$ cat src/rtl/cpu_pkg.sv
// Shared CPU front-end types: data widths and the fetch-queue entry layout.
package cpu_pkg;

    localparam int INSTR_W = 32;
    localparam int PC_W    = 32;

    // One fetched instruction together with its fall-through address.
    typedef struct packed {
        logic [PC_W-1:0]    pc_plus4;
        logic [INSTR_W-1:0] instr;
    } fetch_entry_t;

endpackage

$ cat src/rtl/fq_fifo.sv
// DEPTH-entry fetch-entry FIFO with registered head/tail pointers and a
// single-cycle flush; the head entry reads combinationally (zero when empty).
module fq_fifo
    import cpu_pkg::*;
#(
    parameter int DEPTH = 4,
    localparam int PTR_W = $clog2(DEPTH),
    localparam int CNT_W = PTR_W + 1
) (
    input  logic         clk_i,
    input  logic         rst_n,
    input  logic         flush,
    input  logic         push,
    input  logic         pop,
    input  fetch_entry_t wr_entry,
    output fetch_entry_t head_entry,
    output logic [CNT_W-1:0] count
);

    logic [PTR_W-1:0] head_reg;
    logic [PTR_W-1:0] tail_reg;
    logic [CNT_W-1:0] count_reg;
    fetch_entry_t     mem [DEPTH];

    always_ff @(posedge clk_i) begin
        if (!rst_n) begin
            head_reg  <= '0;
            tail_reg  <= '0;
            count_reg <= '0;
        end else if (flush) begin
            head_reg  <= '0;
            tail_reg  <= '0;
            count_reg <= '0;
        end else begin
            if (push) tail_reg <= tail_reg + PTR_W'(1);
            if (pop)  head_reg <= head_reg + PTR_W'(1);
            case ({push, pop})
                2'b10:   count_reg <= count_reg + CNT_W'(1);
                2'b01:   count_reg <= count_reg - CNT_W'(1);
                default: count_reg <= count_reg;
            endcase
        end
    end

    // Storage carries no reset; empty slots are masked on the read side.
    always_ff @(posedge clk_i) begin
        if (rst_n && !flush && push) begin
            mem[tail_reg] <= wr_entry;
        end
    end

    assign head_entry = (count_reg == '0) ? '0 : mem[head_reg];
    assign count      = count_reg;

endmodule

$ cat src/rtl/instr_fetch_queue.sv
// Instruction fetch PC plus decoupling queue toward decode.
// Optional macro FETCH_QUEUE_BYPASS_EN lets an empty queue forward imem data straight to decode.
module instr_fetch_queue
    import cpu_pkg::*;
#(
    parameter int          DEPTH    = 4,
    parameter logic [31:0] RESET_PC = 32'h0000_0000
) (
    input  logic               clk_i,
    input  logic               rst_n,
    output logic [PC_W-1:0]    imem_addr_o,
    input  logic [INSTR_W-1:0] imem_instr_i,
    input  logic               redirect_i,
    input  logic [PC_W-1:0]    redirect_pc_i,
    output logic               id_valid_o,
    output logic [INSTR_W-1:0] id_instr_o,
    output logic [PC_W-1:0]    id_pc_plus4_o,
    input  logic               id_ready_i
);

    localparam int CNT_W = $clog2(DEPTH) + 1;

    logic [PC_W-1:0]  pc_q;
    logic [PC_W-1:0]  pc_plus4;
    logic [CNT_W-1:0] fifo_count;
    fetch_entry_t     head_entry;
    fetch_entry_t     wr_entry;
    logic             queue_empty;
    logic             queue_full;
    logic             bypass_active;
    logic             bypass_take;
    logic             pop;
    logic             push;
    logic             fifo_push;
    logic             fifo_pop;

    assign pc_plus4    = pc_q + 32'd4;
    assign imem_addr_o = pc_q;
    assign queue_empty = (fifo_count == '0);
    assign queue_full  = (fifo_count == CNT_W'(DEPTH));

`ifdef FETCH_QUEUE_BYPASS_EN
    assign bypass_active = queue_empty & ~redirect_i;
`else
    assign bypass_active = 1'b0;
`endif

    always_comb begin
        id_valid_o    = ~queue_empty | bypass_active;
        id_instr_o    = head_entry.instr;
        id_pc_plus4_o = head_entry.pc_plus4;
        if (bypass_active) begin
            id_instr_o    = imem_instr_i;
            id_pc_plus4_o = pc_plus4;
        end
    end

    assign pop  = id_valid_o & id_ready_i;
    assign push = ~redirect_i & (~queue_full | pop);

    // A bypassed instruction consumed by decode never occupies a slot.
    assign bypass_take = bypass_active & id_ready_i;
    assign fifo_push   = push & ~bypass_take;
    assign fifo_pop    = pop & ~queue_empty;

    assign wr_entry.pc_plus4 = pc_plus4;
    assign wr_entry.instr    = imem_instr_i;

    always_ff @(posedge clk_i) begin
        if (!rst_n) begin
            pc_q <= RESET_PC;
        end else if (redirect_i) begin
            pc_q <= {redirect_pc_i[PC_W-1:2], 2'b00};
        end else if (push) begin
            pc_q <= pc_plus4;
        end
    end

    fq_fifo #(
        .DEPTH (DEPTH)
    ) u_fifo (
        .clk_i      (clk_i),
        .rst_n      (rst_n),
        .flush      (redirect_i),
        .push       (fifo_push),
        .pop        (fifo_pop),
        .wr_entry   (wr_entry),
        .head_entry (head_entry),
        .count      (fifo_count)
    );

endmodule

$ cat config.mk
export PLATFORM = asap7
export DESIGN_NAME = instr_fetch_queue
export DESIGN_NICKNAME = d
export VERILOG_FILES = /design/src/rtl/cpu_pkg.sv /design/src/rtl/fq_fifo.sv /design/src/rtl/instr_fetch_queue.sv
export SDC_FILE = /design/constraint.sdc
export NUM_CORES = 1
export LEC_CHECK = 0
export ABC_AREA = 1
export BUFFER_PORTS_ARGS = -buffer_cell BUFx2_ASAP7_75t_R
export CORE_MARGIN = 3
export CORE_UTILIZATION = 40
export CORNER = BC
export DETAILED_ROUTE_END_ITERATION = 10
export GPL_TIMING_DRIVEN = 0
export PLACE_DENSITY = 0.64
export SETUP_SLACK_MARGIN = 5.0
export SYNTH_ARGS = -nofsm -noshare
export SYNTH_HDL_FRONTEND = slang
export SYNTH_SLANG_ARGS = --single-unit
$ cat constraint.sdc
# times in ps, capacitances in fF
create_clock -name clk_i -period 260 [get_ports clk_i]
set_input_delay 52 -clock clk_i [delete_from_list [all_inputs] [get_ports clk_i]]
set_output_delay 52 -clock clk_i [all_outputs]
set_load 2 [all_outputs]
$ cat asap7_excerpts/config.mk
# Some lines of asap7/config.mk
# The design's config.mk overrides what is set with ?=.
export DONT_USE_CELLS          = *x1p*_ASAP7* *xp*_ASAP7*
export DONT_USE_CELLS          += SDF* ICG*
export IO_PLACER_H             ?= M4
export IO_PLACER_V             ?= M5
export PLACE_DENSITY ?= 0.60
export MIN_ROUTING_LAYER       ?= M2
export MIN_CLK_ROUTING_LAYER   ?= M4
export MAX_ROUTING_LAYER       ?= M7
$ cat asap7_excerpts/tech.lef
# Some lines of asap7/lef/asap7_tech_1x_201209.lef
LAYER M2
  TYPE ROUTING ;
  DIRECTION HORIZONTAL ;
  WIDTH 0.018 ;
  PITCH 0.045 0.036 ;
END M2
LAYER M3
  TYPE ROUTING ;
  DIRECTION VERTICAL ;
  PITCH 0.036 ;
  WIDTH 0.018 ;
END M3
LAYER M4
  TYPE ROUTING ;
  DIRECTION HORIZONTAL ;
  PITCH 0.048 ;
  WIDTH 0.024 ;
END M4
LAYER M5
  TYPE ROUTING ;
  DIRECTION VERTICAL ;
  PITCH 0.048 ;
  WIDTH 0.024 ;
END M5
LAYER M6
  TYPE ROUTING ;
  DIRECTION HORIZONTAL ;
  PITCH 0.064 ;
  WIDTH 0.032 ;
END M6
LAYER M7
  TYPE ROUTING ;
  DIRECTION VERTICAL ;
  PITCH 0.064 ;
  WIDTH 0.032 ;
  TYPE ROUTING ;
  DIRECTION VERTICAL ;
END M7
# Some lines of asap7/lef/asap7sc7p5t_28_R_1x_220121a.lef
SITE asap7sc7p5t
  CLASS CORE ;
  SIZE 0.054 BY 0.270 ;
END asap7sc7p5t
$ cat asap7_excerpts/setRC.tcl
# Some lines of asap7/setRC.tcl
# Resistance in kohm and capacitance in fF, per um of wire. Final timing uses extracted values instead.
set_layer_rc -layer M2 -resistance 4.62311E-02 -capacitance 1.84542E-01
set_layer_rc -layer M3 -resistance 3.63251E-02 -capacitance 1.53955E-01
set_layer_rc -layer M4 -resistance 2.03083E-02 -capacitance 1.89434E-01
set_layer_rc -layer M5 -resistance 1.93005E-02 -capacitance 1.71593E-01
set_layer_rc -layer M6 -resistance 1.18619E-02 -capacitance 1.76146E-01
set_layer_rc -layer M7 -resistance 1.25311E-02 -capacitance 1.47030E-01
set_wire_rc -signal -resistance 3.23151E-02 -capacitance 1.73323E-01
set_wire_rc -clock -resistance 5.13971E-02 -capacitance 1.44549E-01
$ cat asap7_excerpts/cells.lib
/* Excerpt of the cell library that the flow read, with its values unchanged. It holds, for a
   selection of cell families, the type with the most total area after synthesis of the first run.
   It also covers part of the worst setup path after layout of the first run. Some of that path's
   arcs have their delay table, with only the index points near the path's slews and loads. Where
   several tables fit an arc's edges, the slowest sets its delay; tables that set no delay on this
   path are left out. The other tables are samples, cut to their first index points. All files have
   the units and conditions of the first. Other cells, attributes and tables are omitted. */
/* asap7/lib/NLDM/asap7sc7p5t_AO_RVT_FF_nldm_211120.lib.gz */
library (asap7sc7p5t_AO_RVT_FF_nldm_211120) {
  delay_model : table_lookup;
  capacitive_load_unit (1,ff);
  leakage_power_unit : "1pW";
  time_unit : "1ps";
  voltage_unit : "1V";
  nom_temperature : 0;
  nom_voltage : 0.77;
  operating_conditions (PVT_0P77V_0C) {
    process : 1;
    temperature : 0;
    voltage : 0.77;
  }
  lu_table_template (delay_template_7x7_x1) {
    variable_1 : input_net_transition;
    variable_2 : total_output_net_capacitance;
  }
  power_lut_template (power_template_7x7_x1) {
    variable_1 : input_transition_time;
    variable_2 : total_output_net_capacitance;
  }
  cell (AO21x1_ASAP7_75t_R) {
    area : 0.08748;
    leakage_power () {
      value : 82.0151;
    }
    pin (Y) {
      direction : output;
      function : "(A1 * A2) + (B)";
      timing () {
        related_pin : "B";
        timing_sense : positive_unate;
        timing_type : combinational;
        when : "(!A1 * A2)";
        cell_fall (delay_template_7x7_x1) {
          index_1 ("5, 10");
          index_2 ("0.72, 1.44");
          values ( \
            "14.9859, 17.1689", \
            "16.1007, 18.2854" \
          );
        }
      }
      internal_power () {
        related_pin : "B";
        when : "(!A1 * !A2)";
        rise_power (power_template_7x7_x1) {
          index_1 ("5, 10");
          index_2 ("0.72, 1.44, 2.88");
          values ( \
            "0.124563, 0.130423, 0.135505", \
            "0.118582, 0.123404, 0.128664" \
          );
        }
      }
    }
    pin (A1) {
      direction : input;
      capacitance : 0.620008;
      rise_capacitance : 0.620008;
      fall_capacitance : 0.611597;
    }
    pin (A2) {
      direction : input;
      capacitance : 0.634173;
      rise_capacitance : 0.634173;
      fall_capacitance : 0.634001;
    }
    pin (B) {
      direction : input;
      capacitance : 0.634463;
      rise_capacitance : 0.626818;
      fall_capacitance : 0.634463;
    }
  }
  cell (AOI21x1_ASAP7_75t_R) {
    area : 0.11664;
    pin (Y) {
      direction : output;
      function : "(!A1 * !B) + (!A2 * !B)";
      timing () {
        related_pin : "A2";
        timing_sense : negative_unate;
        timing_type : combinational;
        cell_rise (delay_template_7x7_x1) {
          index_1 ("10, 20");
          index_2 ("0.72, 1.44, 2.88, 5.76");
          values ( \
            "8.77546, 10.6628, 14.3608, 21.6687", \
            "10.5845, 12.7651, 16.7629, 24.143" \
          );
        }
      }
    }
    pin (A1) {
      direction : input;
      capacitance : 1.23979;
      rise_capacitance : 1.22328;
      fall_capacitance : 1.23979;
    }
    pin (A2) {
      direction : input;
      capacitance : 1.08977;
      rise_capacitance : 1.08884;
      fall_capacitance : 1.08977;
    }
    pin (B) {
      direction : input;
      capacitance : 1.24162;
      rise_capacitance : 1.24162;
      fall_capacitance : 1.23913;
    }
  }
}
/* asap7/lib/NLDM/asap7sc7p5t_INVBUF_RVT_FF_nldm_220122.lib.gz */
library (asap7sc7p5t_INVBUF_RVT_FF_nldm_211120) {
  lu_table_template (delay_template_7x7_x1) {
    variable_1 : input_net_transition;
    variable_2 : total_output_net_capacitance;
  }
  cell (BUFx12f_ASAP7_75t_R) {
    area : 0.26244;
    pin (Y) {
      direction : output;
      function : "A";
      timing () {
        related_pin : "A";
        timing_sense : positive_unate;
        timing_type : combinational;
        cell_fall (delay_template_7x7_x1) {
          index_1 ("5, 10, 20, 40");
          index_2 ("5.76, 11.52");
          values ( \
            "12.252, 13.9989", \
            "13.8548, 15.603", \
            "16.8647, 18.6264", \
            "21.2243, 23.0763" \
          );
        }
      }
    }
    pin (A) {
      direction : input;
      capacitance : 2.60175;
      rise_capacitance : 2.60175;
      fall_capacitance : 2.59691;
    }
  }
  cell (INVx8_ASAP7_75t_R) {
    area : 0.1458;
    pin (Y) {
      direction : output;
      function : "!A";
      timing () {
        related_pin : "A";
        timing_sense : negative_unate;
        timing_type : combinational;
        cell_fall (delay_template_7x7_x1) {
          index_1 ("20, 40, 80");
          index_2 ("5.76, 11.52, 23.04");
          values ( \
            "7.46872, 10.2705, 14.617", \
            "9.21473, 13.0636, 18.8687", \
            "11.3809, 16.4368, 24.1004" \
          );
        }
      }
    }
    pin (A) {
      direction : input;
      capacitance : 5.12139;
      rise_capacitance : 5.12139;
      fall_capacitance : 5.11801;
    }
  }
}
/* asap7/lib/NLDM/asap7sc7p5t_SIMPLE_RVT_FF_nldm_211120.lib.gz */
library (asap7sc7p5t_SIMPLE_RVT_FF_nldm_250407) {
  cell (NAND2x1_ASAP7_75t_R) {
    area : 0.08748;
    cell_leakage_power : 73.0228;
    leakage_power () {
      value : 73.0228;
    }
    pin (Y) {
      direction : output;
      function : "(!A) + (!B)";
    }
    pin (A) {
      direction : input;
      capacitance : 1.07898;
      rise_capacitance : 1.07898;
      fall_capacitance : 1.04531;
    }
    pin (B) {
      direction : input;
      capacitance : 1.08055;
      rise_capacitance : 1.07894;
      fall_capacitance : 1.08055;
    }
  }
  cell (NOR2x1_ASAP7_75t_R) {
    area : 0.08748;
    cell_leakage_power : 45.8729;
    leakage_power () {
      value : 45.8729;
    }
    pin (Y) {
      direction : output;
      function : "(!A * !B)";
    }
    pin (A) {
      direction : input;
      capacitance : 1.08944;
      rise_capacitance : 1.05275;
      fall_capacitance : 1.08944;
    }
    pin (B) {
      direction : input;
      capacitance : 1.10419;
      rise_capacitance : 1.10419;
      fall_capacitance : 1.10223;
    }
  }
}
/* asap7/lib/NLDM/asap7sc7p5t_SEQ_RVT_FF_nldm_220123.lib */
library (asap7sc7p5t_SEQ_RVT_FF_nldm_220123) {
  lu_table_template (delay_template_7x7) {
    variable_1 : input_net_transition;
    variable_2 : total_output_net_capacitance;
  }
  power_lut_template (passive_power_template_7x1) {
    variable_1 : input_transition_time;
  }
  cell (DFFHQNx1_ASAP7_75t_R) {
    area : 0.2916;
    leakage_power () {
      value : 150.698;
    }
    pin (QN) {
      direction : output;
      function : "IQN";
      timing () {
        related_pin : "CLK";
        timing_sense : non_unate;
        timing_type : rising_edge;
        cell_rise (delay_template_7x7) {
          index_1 ("10, 20, 40");
          index_2 ("0.72, 1.44, 2.88");
          values ( \
            "35.3278, 38.6193, 44.0722", \
            "37.8917, 41.225, 46.6707", \
            "41.5975, 44.9369, 50.3807" \
          );
        }
      }
    }
    pin (CLK) {
      direction : input;
      capacitance : 0.52201;
      rise_capacitance : 0.517449;
      fall_capacitance : 0.52201;
      internal_power () {
        when : "(!D * !QN)";
        fall_power (passive_power_template_7x1) {
          index_1 ("5, 10, 20");
          values ( \
            "0.729938, 0.724046, 0.718802" \
          );
        }
      }
    }
    pin (D) {
      direction : input;
      capacitance : 0.62135;
      rise_capacitance : 0.62135;
      fall_capacitance : 0.619256;
    }
    ff (IQN,IQNN) {
      clocked_on : "CLK";
      next_state : "!D";
    }
  }
}
## Cells and area after synthesis of the first run, for the excerpt's cell types

Instances and area:

| cell type | count | area of all instances (um2) |
|---|---|---|
| DFFHQNx1 | 287 | 83.689 |
| AO21x1 | 454 | 39.716 |
| NOR2x1 | 223 | 19.508 |
| AOI21x1 | 125 | 14.580 |
| NAND2x1 | 84 | 7.348 |
| types not in the excerpt (22) | 377 | 35.065 |
| all cells | 1,550 | 199.906 |

## Cell delays on the worst setup path of the routed design of the first run

With extracted wires. A load is pins plus wire; the timer also models wire resistance, so a delay can differ from the table's value at that load.

| start of the path | value |
|---|---|
| kind | register -> output |
| clock arrival at the launching flip-flop | 65.2 ps |

Arcs:

| cell type | arc | transitions | input wire delay (ps) | input transition (ps) | fanout | load (fF) | cell delay (ps) |
|---|---|---|---|---|---|---|---|
| DFFHQNx1 | CLK->QN | rise->rise | 0.0 | 13.0 | 1 | 1.36 | 39.0 |
| BUFx6f | A->Y | rise->rise | 0.1 | 16.6 | 9 | 16.16 | 17.0 |
| INVx8 | A->Y | rise->fall | 8.9 | 34.5 | 5 | 10.71 | 10.4 |
| BUFx12f | A->Y | fall->fall | 3.0 | 19.5 | 10 | 9.34 | 16.7 |
| AO21x1 | A1->Y | fall->fall | 3.3 | 14.1 | 1 | 0.84 | 17.3 |
| AO21x1 | B->Y | fall->fall | 0.1 | 8.1 | 1 | 1.38 | 17.6 |
| AOI21x1 | A2->Y | fall->rise | 0.1 | 10.5 | 1 | 1.86 | 11.7 |
| BUFx3 | A->Y | rise->rise | 0.4 | 18.8 | 1 | 2.44 | 16.5 |

| end of the path | value |
|---|---|
| arrival time | 227.8 ps |
| required time | 208.0 ps |
| setup slack | -19.8 ps |

==> reports/results.tsv, run 1 <==
stage	metric	value	unit
pwr	leakagePower	145	nW
die	num_rows	81	
clock_tree	cts_tree	built	
setup_path	critPathArrivalTime	228	ps
routing	dr_wl_m4	614	um
synthesis	synthFlopType	DFFHQNx1	
min_path	worstHoldPathType	primary input to flip-flop	
placement	preCtsSetupSlack	-0.148	ps
placement	finalWeightedCongestion	0.552	
setup_path	cp-end-kind	output pin	
final_layout	drive_above_1_share	0.257	
global_routing	grt_pass1_wl	7740	um
final_layout	diodes	0	
die	design.die.area	804	um^2
timing	slew_headroom	0.799	
die	core_area	488	um^2
setup_path	worstPathMaxFanout	10	
clock_tree	htree_levels	1	
setup_path	cp_top_family	buffers and inverters	
routing	dr_wl_m3	2450	um
flow_run	drv_cap	0	
synthesis	synth.largest_area_cell	DFFHQNx1	
routing	drc	0	
min_path	hp-start	imem_instr_i[21]	
die	die_w	28.4	um
setup_path	path_buf_inv	4	
synthesis	synth_most_common_cell	AO21x1	
global_routing	first_global_vias	13200	
die	start_util	0.410	
setup_path	cp_cell_sequence	BUFx6f, INVx8, BUFx12f, AO21x1, AO21x1, AOI21x1, BUFx3	
final_layout	fin_util	0.469	
final_layout	largest_register_ffs	248	
run_status	violations	setup timing	
routing	initialDrtViolationCount	216	
routing	wl_m2	2050	um
timing	fin_ws	-19.8	ps
clock_tree	cts_sinks	287	
pwr	pwr-share-seq	0.515	
synthesis	ys_async_sr_fraction	0	
timing	fin_crit	280	ps
clock_tree	clockBufferDepth	3	
global_routing	grt_overflow	0	
synthesis	ys_seq_area_frac	0.419	
pwr	p_sw_frac	0.268	
timing	final_max_slew_viol_count	0	
final_layout	final_area	229	um^2
clock_tree	cts.clk_slew.worst_paths	15	ps
die	die_h	28.4	um
setup_path	worst_path_max_delay_cell	DFFHQNx1	
synthesis	synth_area_per_cell	0.129	um^2
clock_tree	cts_root_buf	BUFx8	
routing	first_pass_iters	4	
setup_path	r2r_slack	28	ps
pwr	fin_total_pwr	4.35	mW
placement	port-buffer-count	157	
routing	wirelength	5280	um
synthesis	synth_top_area_frac	0.419	
routing	wl_per_cell	2.74	um
synthesis	synth_seq_cells	287	
routing	num_vias	14400	
synthesis	ys_warn_count	1	
pwr	powerDensity	19000	nW/um^2
setup_path	path_common_cell	AO21x1	
setup_path	rr_worst_depth	10	
placement	dpl.hpwl	3920	um
synthesis	netlist_area	200	um^2
setup_path	cpPeakStageDelay	39	ps
setup_path	crit_required	208	ps
synthesis	yosysUniqueCellTypes	27	
pwr	power_frac_comb	0.200	
pwr	clkPwrFrac	0.285	
pwr	vdd_drop_max	0.00608	V
global_routing	grt_util_all_layers	0.0765	
timing	grt_setup_unrepaired	yes	
setup_path	crit_path_end	id_pc_plus4_o[25]	
run_status	status	finished, violations left	
die	ios	165	
setup_path	reg2reg_to	u_fifo.mem[1][13]	
setup_path	critPathKind	flip-flop to output pin	
global_routing	grt_max_degree	24	
timing	finalSetupViolCount	62	
pwr	p_sw	1.17	mW
clock_tree	numCtsBuffers	17	
setup_path	crit-reg2reg-launch	u_fifo.count[0]	
final_layout	nNetsFinal	1826	
timing	hold_viol	0	
final_layout	areaGrowthSynthToFinish	14.4	%
synthesis	synthTopCellsByArea	DFFHQNx1 (42%), AO21x1 (20%), NOR2x1 (9.8%), AOI21x1 (7.3%), NAND2x1 (3.7%)	
synthesis	synthTopCellsByCount	AO21x1 (454), DFFHQNx1 (287), NOR2x1 (223)	
routing	ant_nets	0	
placement	place_area	216	um^2
timing	max_freq	3570	MHz
setup_path	cp.depth	7	
setup_path	start_kind	flip-flop	
timing	post-route-period-util	1.08	
pwr	p_int	3.18	mW
clock_tree	clk-insertion-delay-late	67	ps
synthesis	syn_inst	1550	
routing	via_per_inst	7.48	
timing	worstMarginPinSlew	64.2	ps
timing	fin_skew	6.06	ps
worst min-delay path by stage:
stage,cells past startpoint,endpoint,slack (ps)
2_1_floorplan,2,u_fifo.mem[3][42],42
3_3_place_gp,2,u_fifo.mem[2][49],43
3_5_place_dp,2,u_fifo.mem[3][63],43
4_1_cts,2,u_fifo.mem[2][27],0.1
5_1_grt,2,u_fifo.mem[2][6],0.06
6_report,2,u_fifo.mem[3][21],2
cell type report:
cell class / count / area (um^2)
buffer: 117 / 12.0
timing repair buffer: 185 / 14.4
fill: 2504 / 259
clock inverter: 5 / 0.394
timing repair inverter: 1 / 0.102
multi-input combinational: 1089 / 105
sequential: 287 / 83.7
tap: 162 / 4.72
tie: 4 / 0.175
clock buffer: 24 / 5.93
inverter: 56 / 2.73
metrics by stage:
stage | hold slack (ps) | TNS (ps) | cells
floorplan | 41.6 | 0 | 1553
global placement | 43.1 | 0 | 1872
detailed placement | 43.3 | -0.148 | 1872
CTS | 0.124 | -932 | 1922
global route | 0.0607 | -1373 | 1930
finish | 1.88 | -950 | 1930
per-layer routing:
layer	track usage	share of wire	vias up
M1	-	-	5603
M2	0.170	0.39	7930
M3	0.152	0.46	790
M4	0.0338	0.12	111
M5	0.0157	0.032	2
M6	0	0	0
M7	0	0	-
layout by cell type (no fill, tap or decap):
master	count
BUFx2	202
OAI22x1	10
NOR2x1	222
BUFx3	64
BUFx12f	7
NAND3x1	3
BUFx6f	23
NAND2x2	4
INVx2	4
AO31x2	2
INVx8	1
INVx1	48
AO22x1	4
BUFx16f	14
NAND2x1	83
BUFx12	2
AOI21x1	125
XOR2x2	19
AND3x1	2
INVx5	3
AOI22x1	12
TIELOx1	4
DFFHQNx1	287
OR4x1	1
OR2x2	2
INVx3	6
AO21x1	454
OA21x2	6
NOR2x2	3
BUFx4f	11
BUFx8	3
AND2x2	78
NOR3x1	2
OAI21x1	57
kinds of logic after synthesis:
| group | count (synthesis) | share of synthesized area |
|---|---|---|
| buf+inv | 173 | 0.0586 |
| flops | 287 | 0.419 |
| xor+xnor | 19 | 0.0152 |
| other cells | 1 | 0.000219 |
| compound gates | 670 | 0.329 |
| simple gates | 400 | 0.178 |
power by group through the flow:
stage          clock [mW]  combinational, mW  sequential (mW)
4_1_cts              1.25              0.870             2.24
3_5_place_dp            0              0.843             2.29
6_report             1.24              0.869             2.24
5_1_grt              1.29              0.911             2.25
2_1_floorplan           0              0.711             2.28
3_3_place_gp            0              0.836             2.29
what timing repair did:
item	in CTS	in global routing
endpoints found under the hold margin	13	8
resized for setup	137	10
hold buffers	13	6
pin swaps	7	0
endpoints found under the setup margin	63	63
gates cloned	3	0
setup buffers	5	2
Power figures use the tool's default switching activity.
==> run 2: changes to the inputs <==
--- a/config.mk
+++ b/config.mk
@@ -10,6 +10,7 @@
 export CORE_MARGIN = 3
 export CORE_UTILIZATION = 40
 export CORNER = BC
+export CTS_BUF_LIST = BUFx4_ASAP7_75t_R BUFx8_ASAP7_75t_R
 export DETAILED_ROUTE_END_ITERATION = 10
 export GPL_TIMING_DRIVEN = 0
 export PLACE_DENSITY = 0.64
==> run 2 against run 1 <==
Against the previous run:
- the run still ends with setup timing unresolved
- largest power group unchanged
- clock power grew 25%
- die area unchanged
- combinational power is 0.8% lower
- total power rose by 7.2%
- critical endpoint is now id_pc_plus4_o[10]
- sequential power barely moved
- global-route usage up 0.11 points
- sequential share of layout area is 0.33 points lower
- clock skew decreased by 2.3 ps
- core utilization is 0.42 points higher
- sequential cell count is the same
==> reports/results.tsv, run 2 (synthesis results as in run 1) <==
stage	metric	value	unit	change
clock_tree	htree_levels	2		was 1
final_layout	areaGrowthSynthToFinish	15.4	%	was 14.4%
final_layout	mostFrequentLayoutCell	AO21x1		unchanged
routing	wl_m2	2040	um	was 2050 um
timing	final_max_slew_viol_count	0		unchanged
run_status	violations	setup timing		unchanged
final_layout	final_area	231	um^2	was 229 um^2
final_layout	layout_common_cells	AO21x1 (454), DFFHQNx1 (287), NOR2x1 (222)		unchanged
pwr	vdd_drop_max	0.00559	V	was 0.00608 V
setup_path	critPathArrivalTime	225	ps	was 228 ps
timing	fin_tns_setup	-740	ps	was -950 ps
global_routing	grt_pass1_wl	7800	um	was 7740 um
clock_tree	clockBufferDepth	3		unchanged
timing	worstMarginPinSlew	63.7	ps	was 64.2 ps
die	core_area	488	um^2	unchanged
setup_path	crit_required	208	ps	about the same
timing	fin_ws	-16.9	ps	was -19.8 ps
die	die_w	28.4	um	unchanged
final_layout	layoutNonFillerInstCount	1948		was 1930
final_layout	largest_register_ffs	248		unchanged
setup_path	start_kind	flip-flop		unchanged
placement	preCtsSetupSlack	-0.148	ps	unchanged
die	die_h	28.4	um	unchanged
final_layout	ff_latch_area	83.7	um^2	unchanged
final_layout	fin_util	0.473		was 0.469
clock_tree	cts_root_buf	BUFx8		unchanged
routing	ant_nets	0		unchanged
timing	hold_viol	0		unchanged
placement	dpl.hpwl	3920	um	unchanged
die	ios	165		unchanged
timing	max_freq	3610	MHz	was 3570 MHz
placement	place_area	216	um^2	unchanged
clock_tree	cts_tree	built		unchanged
routing	wl_per_cell	2.73	um	was 2.74 um
final_layout	nNetsFinal	1830		was 1826
final_layout	fillers	2522		was 2504
routing	initialDrtViolationCount	259		was 216
global_routing	first_global_vias	13300		was 13200
run_status	status	finished, violations left		unchanged
timing	fin_skew	3.76	ps	was 6.06 ps
timing	grt_setup_unrepaired	yes		unchanged
final_layout	drive_above_1_share	0.264		was 0.257
global_routing	grt_max_degree	12		was 24
die	start_util	0.410		unchanged
routing	wirelength	5320	um	was 5280 um
die	design.die.area	804	um^2	unchanged
min_path	worstHoldPathType	primary input to flip-flop		unchanged
timing	post-route-period-util	1.07		was 1.08
placement	finalWeightedCongestion	0.552		unchanged
pwr	leakagePower	146	nW	was 145 nW
setup_path	crit-reg2reg-launch	u_fifo.count[0]		unchanged
flow_run	drv_cap	0		unchanged
setup_path	worstPathMaxFanout	10		unchanged
routing	via_per_inst	7.50		was 7.48
timing	fin_crit	277	ps	was 280 ps
setup_path	cp-end-kind	output pin		unchanged
clock_tree	cts.clk_slew.worst_paths	11	ps	was 15 ps
min_path	hp-start	redirect_pc_i[10]		was imem_instr_i[21]
global_routing	grt_overflow	0		unchanged
timing	finalSetupViolCount	62		unchanged
routing	first_pass_iters	4		unchanged
setup_path	critPathKind	flip-flop to output pin		unchanged
timing	slew_headroom	0.801		was 0.799
routing	dr_wl_m4	661	um	was 614 um
pwr	powerDensity	20200	nW/um^2	was 19000 nW/um^2
placement	place_inst	1872		unchanged
routing	num_vias	14600		was 14400
final_layout	diodes	0		unchanged
clock_tree	clk-insertion-delay-late	63	ps	was 67 ps
routing	dr_wl_m3	2440	um	was 2450 um
clock_tree	cts_sinks	287		unchanged
timing	hold_slack	3.38	ps	was 1.88 ps
pwr	fin_total_pwr	4.66	mW	was 4.35 mW
final_layout	multi_input_area	105	um^2	unchanged
global_routing	grt_util_all_layers	0.0776		was 0.0765
clock_tree	numCtsBuffers	35		was 17
routing	drc	0		unchanged
placement	port-buffer-count	157		unchanged
die	num_rows	81		unchanged
[run 2: changes by cell type in the layout (fill, tap and decap cells not counted), sizes merged]
| cell | previous run | this run |
|---|---|---|
| INV | 62 | 58 |
| BUF | 326 | 348 |
[run 2: layer usage]
layer / vias to the layer above / GRT usage / share of wire
M1: 5625 / - / -
M6: 0 / 0 / 0
M2: 7976 / 0.170 / 0.38
M4: 138 / 0.0381 / 0.12
M7: - / 0 / 0
M3: 874 / 0.152 / 0.46
M5: 2 / 0.0184 / 0.035
[run 2: cell type report]
cell class	instances	share of cell area
multi-input combinational	1089	0.453
inverter	56	0.0120
sequential	287	0.363
buffer	117	0.0511
timing repair buffer	172	0.0574
tie	4	0.000758
clock buffer	59	0.0416
clock inverter	2	0.000695
tap	162	0.0205
[run 2: final timing paths]
| check | slack (ps) | end | depth (start not counted) |
|---|---|---|---|
| min reg2reg | 44 | u_fifo.mem[2][42] | 2 |
| min | 3 | imem_addr_o[10] | 3 |
| max | -17 | id_pc_plus4_o[10] | 7 |
| max reg2reg | 30 | u_fifo.mem[1][25] | 10 |
[run 2: where the power goes]
part | switching (mW) | leakage (nW) | internal [mW]
combinational | 0.397 | 96.1 | 0.465
clock | 0.610 | 8.33 | 0.940
sequential | 0.168 | 41.6 | 2.08
[run 2: repair_timing]
action | CTS | global route
hold buffers | 4 | 1
setup buffers | 5 | 2
endpoints found under the hold margin | 4 | 1
gates cloned | 2 | 1
endpoints found under the setup margin | 63 | 63
gates resized for setup | 125 | 12
pin swaps | 3 | 3
[run 2: critical path, stage by stage, from the launching register on]
cell	delay [ps]
DFFHQNx1	39
BUFx6f	19
INVx8	10
BUFx12f	18
AO21x1	17
AO21x1	18
AOI21x1	11
BUFx3	17
==> run 3: changes to the inputs <==
--- a/config.mk
+++ b/config.mk
@@ -7,14 +7,16 @@
 export LEC_CHECK = 0
 export ABC_AREA = 1
 export BUFFER_PORTS_ARGS = -buffer_cell BUFx2_ASAP7_75t_R
-export CORE_MARGIN = 3
+export CORE_MARGIN = 1.5
 export CORE_UTILIZATION = 40
 export CORNER = BC
 export CTS_BUF_LIST = BUFx4_ASAP7_75t_R BUFx8_ASAP7_75t_R
 export DETAILED_ROUTE_END_ITERATION = 10
 export GPL_TIMING_DRIVEN = 0
-export PLACE_DENSITY = 0.64
+export PLACE_DENSITY = 0.63
 export SETUP_SLACK_MARGIN = 5.0
 export SYNTH_ARGS = -nofsm -noshare
 export SYNTH_HDL_FRONTEND = slang
+export SYNTH_HIERARCHICAL = 1
+export SYNTH_MINIMUM_KEEP_SIZE = 0
 export SYNTH_SLANG_ARGS = --single-unit
==> run 3 against run 2 <==
Against the previous run:
- total power up 3.7%
- count of clock-buffer cells in the layout shrank 1
- the flow still finishes with violations (setup timing)
- final cell count rose by 18%
- synthesized area rose by 17%
==> reports/results.tsv, run 3 <==
stage	metric	value	unit	change
run_status	status	finished, violations left		unchanged
run_status	violations	setup timing		unchanged
timing	slew_headroom	0.824		was 0.801
die	core_area	581	um^2	was 488 um^2
die	ios	165		unchanged
pwr	fin_total_pwr	4.83	mW	was 4.66 mW
placement	finalWeightedCongestion	0.548		was 0.552
synthesis	ys_seq_area_frac	0.367		was 0.419
min_path	worstHoldPathType	primary input to flip-flop		unchanged
setup_path	critPathArrivalTime	220	ps	was 225 ps
clock_tree	numCtsBuffers	37		was 35
routing	wl_per_cell	2.33	um	was 2.73 um
routing	initialDrtViolationCount	234		was 259
synthesis	synthTopCellsByArea	DFFHQNx1 (37%), OAI21x1 (17%), NAND2x1 (7.6%), AO21x1 (7.2%), INVx1 (5.8%)		was DFFHQNx1 (42%), AO21x1 (20%), NOR2x1 (9.8%), AOI21x1 (7.3%), NAND2x1 (3.7%)
pwr	vdd_drop_max	0.00513	V	was 0.00559 V
global_routing	grt-busiest-layer	M2		unchanged
synthesis	synth_area_per_cell	0.126	um^2	was 0.129 um^2
synthesis	ys_warn_count	33		was 1
setup_path	critPathKind	flip-flop to output pin		unchanged
routing	wirelength	5360	um	was 5320 um
timing	grt_setup_unrepaired	yes		unchanged
timing	fin_ws	-11.8	ps	was -16.9 ps
synthesis	synth_compound_area_frac	0.336		was 0.329
placement	dpl.hpwl	3880	um	was 3920 um
synthesis	synthFlopType	DFFHQNx1		unchanged
global_routing	grt_overflow	0		unchanged
setup_path	worstPathMaxFanout	10		unchanged
routing	via_per_inst	6.89		was 7.50
timing	worstMarginPinSlew	56.4	ps	was 63.7 ps
clock_tree	cts_sinks	295		was 287
die	die_h	27.2	um	was 28.4 um
synthesis	ys_async_sr_fraction	0		unchanged
pwr	p_sw_frac	0.275		was 0.253
clock_tree	htree_levels	2		unchanged
final_layout	layout_common_cells	OAI21x1 (334), INVx1 (308), DFFHQNx1 (295)		was AO21x1 (454), DFFHQNx1 (287), NOR2x1 (222)
min_path	worst_hold_path.endpoint	imem_addr_o[23]		was imem_addr_o[10]
final_layout	nNetsFinal	2166		was 1830
placement	port-buffer-count	160		was 157
final_layout	mostFrequentLayoutCell	OAI21x1		was AO21x1
final_layout	multi_input_area	120	um^2	was 105 um^2
setup_path	rr_worst_depth	12		was 10
min_path	hp-start	redirect_pc_i[23]		was redirect_pc_i[10]
final_layout	drive_above_1_share	0.274		was 0.264
setup_path	r2r_slack	15	ps	was 30 ps
final_layout	areaGrowthSynthToFinish	15.3	%	was 15.4%
final_layout	ff_latch_area	86.0	um^2	was 83.7 um^2
synthesis	synth.largest_area_cell	DFFHQNx1		unchanged
synthesis	synth_xor_xnor_area_share	0.0117		was 0.0152
pwr	power_frac_comb	0.220		was 0.185
setup_path	reg2reg_to	u_fifo/mem[3][53]		was u_fifo.mem[1][25]
routing	ant_nets	0		unchanged
synthesis	synthTopCellsByCount	OAI21x1 (334), INVx1 (310), DFFHQNx1 (295)		was AO21x1 (454), DFFHQNx1 (287), NOR2x1 (223)
timing	hold_viol	0		unchanged
global_routing	use_m3	0.173		was 0.152
timing	fin_tns_setup	-398	ps	was -740 ps
routing	num_vias	15900		was 14600
final_layout	fillers	2965		was 2522
min_path	holdPathStages	3		unchanged
final_layout	diodes	0		unchanged
synthesis	netlist_area	234	um^2	was 200 um^2
die	start_util	0.403		was 0.410
synthesis	synth_comb_area_leader	compound AO/OA/AOI/OAI gates		unchanged
timing	finalSetupViolCount	62		unchanged
synthesis	yosysUniqueCellTypes	28		was 27
clock_tree	cts_tree	built		unchanged
global_routing	grt_max_degree	15		was 12
global_routing	grt_util_all_layers	0.0868		was 0.0776
clock_tree	cts_root_buf	BUFx8		unchanged
routing	drc	0		unchanged
setup_path	start_kind	flip-flop		unchanged
global_routing	grt_pass1_wl	8160	um	was 7800 um
synthesis	synth_most_common_cell	OAI21x1		was AO21x1
pwr	clkPwrFrac	0.331		was 0.333
routing	first_pass_iters	3		was 4
timing	post-route-period-util	1.05		was 1.07
global_routing	first_global_vias	15100		was 13300
pwr	leakagePower	186	nW	was 146 nW
die	design.die.area	740	um^2	was 804 um^2
synthesis	synth_fa_ha_area_frac	0		unchanged
clock_tree	clockBufferDepth	3		unchanged
setup_path	crit-reg2reg-launch	u_fifo/count[0]		was u_fifo.count[0]
timing	final_max_slew_viol_count	0		unchanged
timing	max_freq	3680	MHz	was 3610 MHz
die	num_rows	89		was 81
synthesis	syn_inst	1854		was 1550
timing	fin_crit	272	ps	was 277 ps
pwr	pwr-share-seq	0.448		was 0.482
flow_run	drv_cap	0		unchanged
synthesis	synth-simple-area-share	0.163		was 0.178
global_routing	use_m2	0.208		was 0.170
pwr	p_int	3.50	mW	was 3.48 mW
setup_path	crit_required	208	ps	about the same
setup_path	cp-end-kind	output pin		unchanged
synthesis	synth_top_area_frac	0.367		was 0.419
pwr	p_sw	1.33	mW	was 1.18 mW
clock_tree	cts.clk_slew.worst_paths	12	ps	was 11 ps
final_layout	largest_register_ffs	256		was 248
global_routing	grtUsagem4	0.0231		was 0.0381
synthesis	synth_seq_cells	295		was 287
die	die_w	27.2	um	was 28.4 um
timing	fin_skew	3.70	ps	was 3.76 ps
pwr	powerDensity	17900	nW/um^2	was 20200 nW/um^2
clock_tree	clk-insertion-delay-late	64	ps	was 63 ps
## run 3: cell types whose count changed after synthesis, moves of 10 or more
cell     delta
OAI21x1   +277
AO21x1    -260
INVx1     +259
NOR2x1    -171
NAND2x1   +119
OA21x2     +61
NAND2x2    +59
AND2x2     -57
AOI21x1    -27
BUFx2      -26
BUFx12f    +21
AOI22x1    +17
BUFx4f     +12
OAI22x1    -10
## run 3: metal layers
layer,up-vias,wire (um),share of wire
M1,6411,-,-
M3,658,2550,0.48
M7,-,0,0
M2,8671,2270,0.42
M5,0,140,0.026
M4,120,403,0.075
M6,0,0,0
## run 3: what timing repair did
action,CTS,global route
setup buffers,7,5
endpoints found under the hold margin,23,0
cloned,7,2
endpoints found under the setup margin,321,300
hold buffers,23,0
resized for setup,119,49
pin swaps,2,2
## run 3: worst max-delay path: stages, from the launching register on
cell and delay (ps):
DFFHQNx1 44, BUFx3 24, BUFx3 24, OA21x2 20, OAI21x1 9, AOI21x1 13
BUFx2 19
## run 3: kinds of logic (layout without fill, tap and decap cells)
kind of cell           Yosys count  after routing
AND/OR/NAND/NOR                377            377
buffers and inverters          440            706
other                            1              4
XOR/XNOR                        17             17
flip-flops                     295            295
AO/OA/AOI/OAI                  724            724
## run 3: per-stage QoR
step,util,instances,hold WS (ps),setup WS (ps),instance area [um^2]
6_report,0.465,2301,3.43,-11.8,270
5_1_grt,0.465,2301,0.464,-20.9,270
4_1_cts,0.461,2295,0.159,-14.5,268
3_5_place_dp,0.433,2195,43.2,-27.7,252
3_3_place_gp,0.433,2195,42.6,-28.1,252
2_1_floorplan,-,1857,41.6,6.33,235
## run 3: final cells by class
cell class / count / share of cell area
multi-input cells: 1118 / 0.444
flip-flops and latches: 295 / 0.318
plain buffers: 127 / 0.0684
repair buffers: 204 / 0.0613
inverters: 311 / 0.0505
clock buffers: 58 / 0.0359
well taps: 178 / 0.0192
clock inverters: 6 / 0.00146
tie cells: 4 / 0.000647
## run 3: power by group through the flow
| stage | logic (mW) | registers, mW | clock network (mW) |
|---|---|---|---|
| floorplan | 0.865 | 2.20 | 0 |
| global placement | 1.01 | 2.21 | 0 |
| detailed placement | 1.02 | 2.22 | 0 |
| CTS | 1.06 | 2.17 | 1.62 |
| global route | 1.12 | 2.18 | 1.68 |
| finish | 1.06 | 2.16 | 1.60 |
## run 3: worst max path at each step
stage / to / slack [ps] / cells after the start
after floorplan: u_fifo/mem[1][32] / 6 / 13
after global placement: u_fifo/mem[1][33] / -28 / 13
after detailed placement: u_fifo/mem[1][29] / -28 / 13
after CTS: id_pc_plus4_o[15] / -14 / 6
after global routing: id_pc_plus4_o[15] / -21 / 6
final: id_pc_plus4_o[15] / -12 / 6
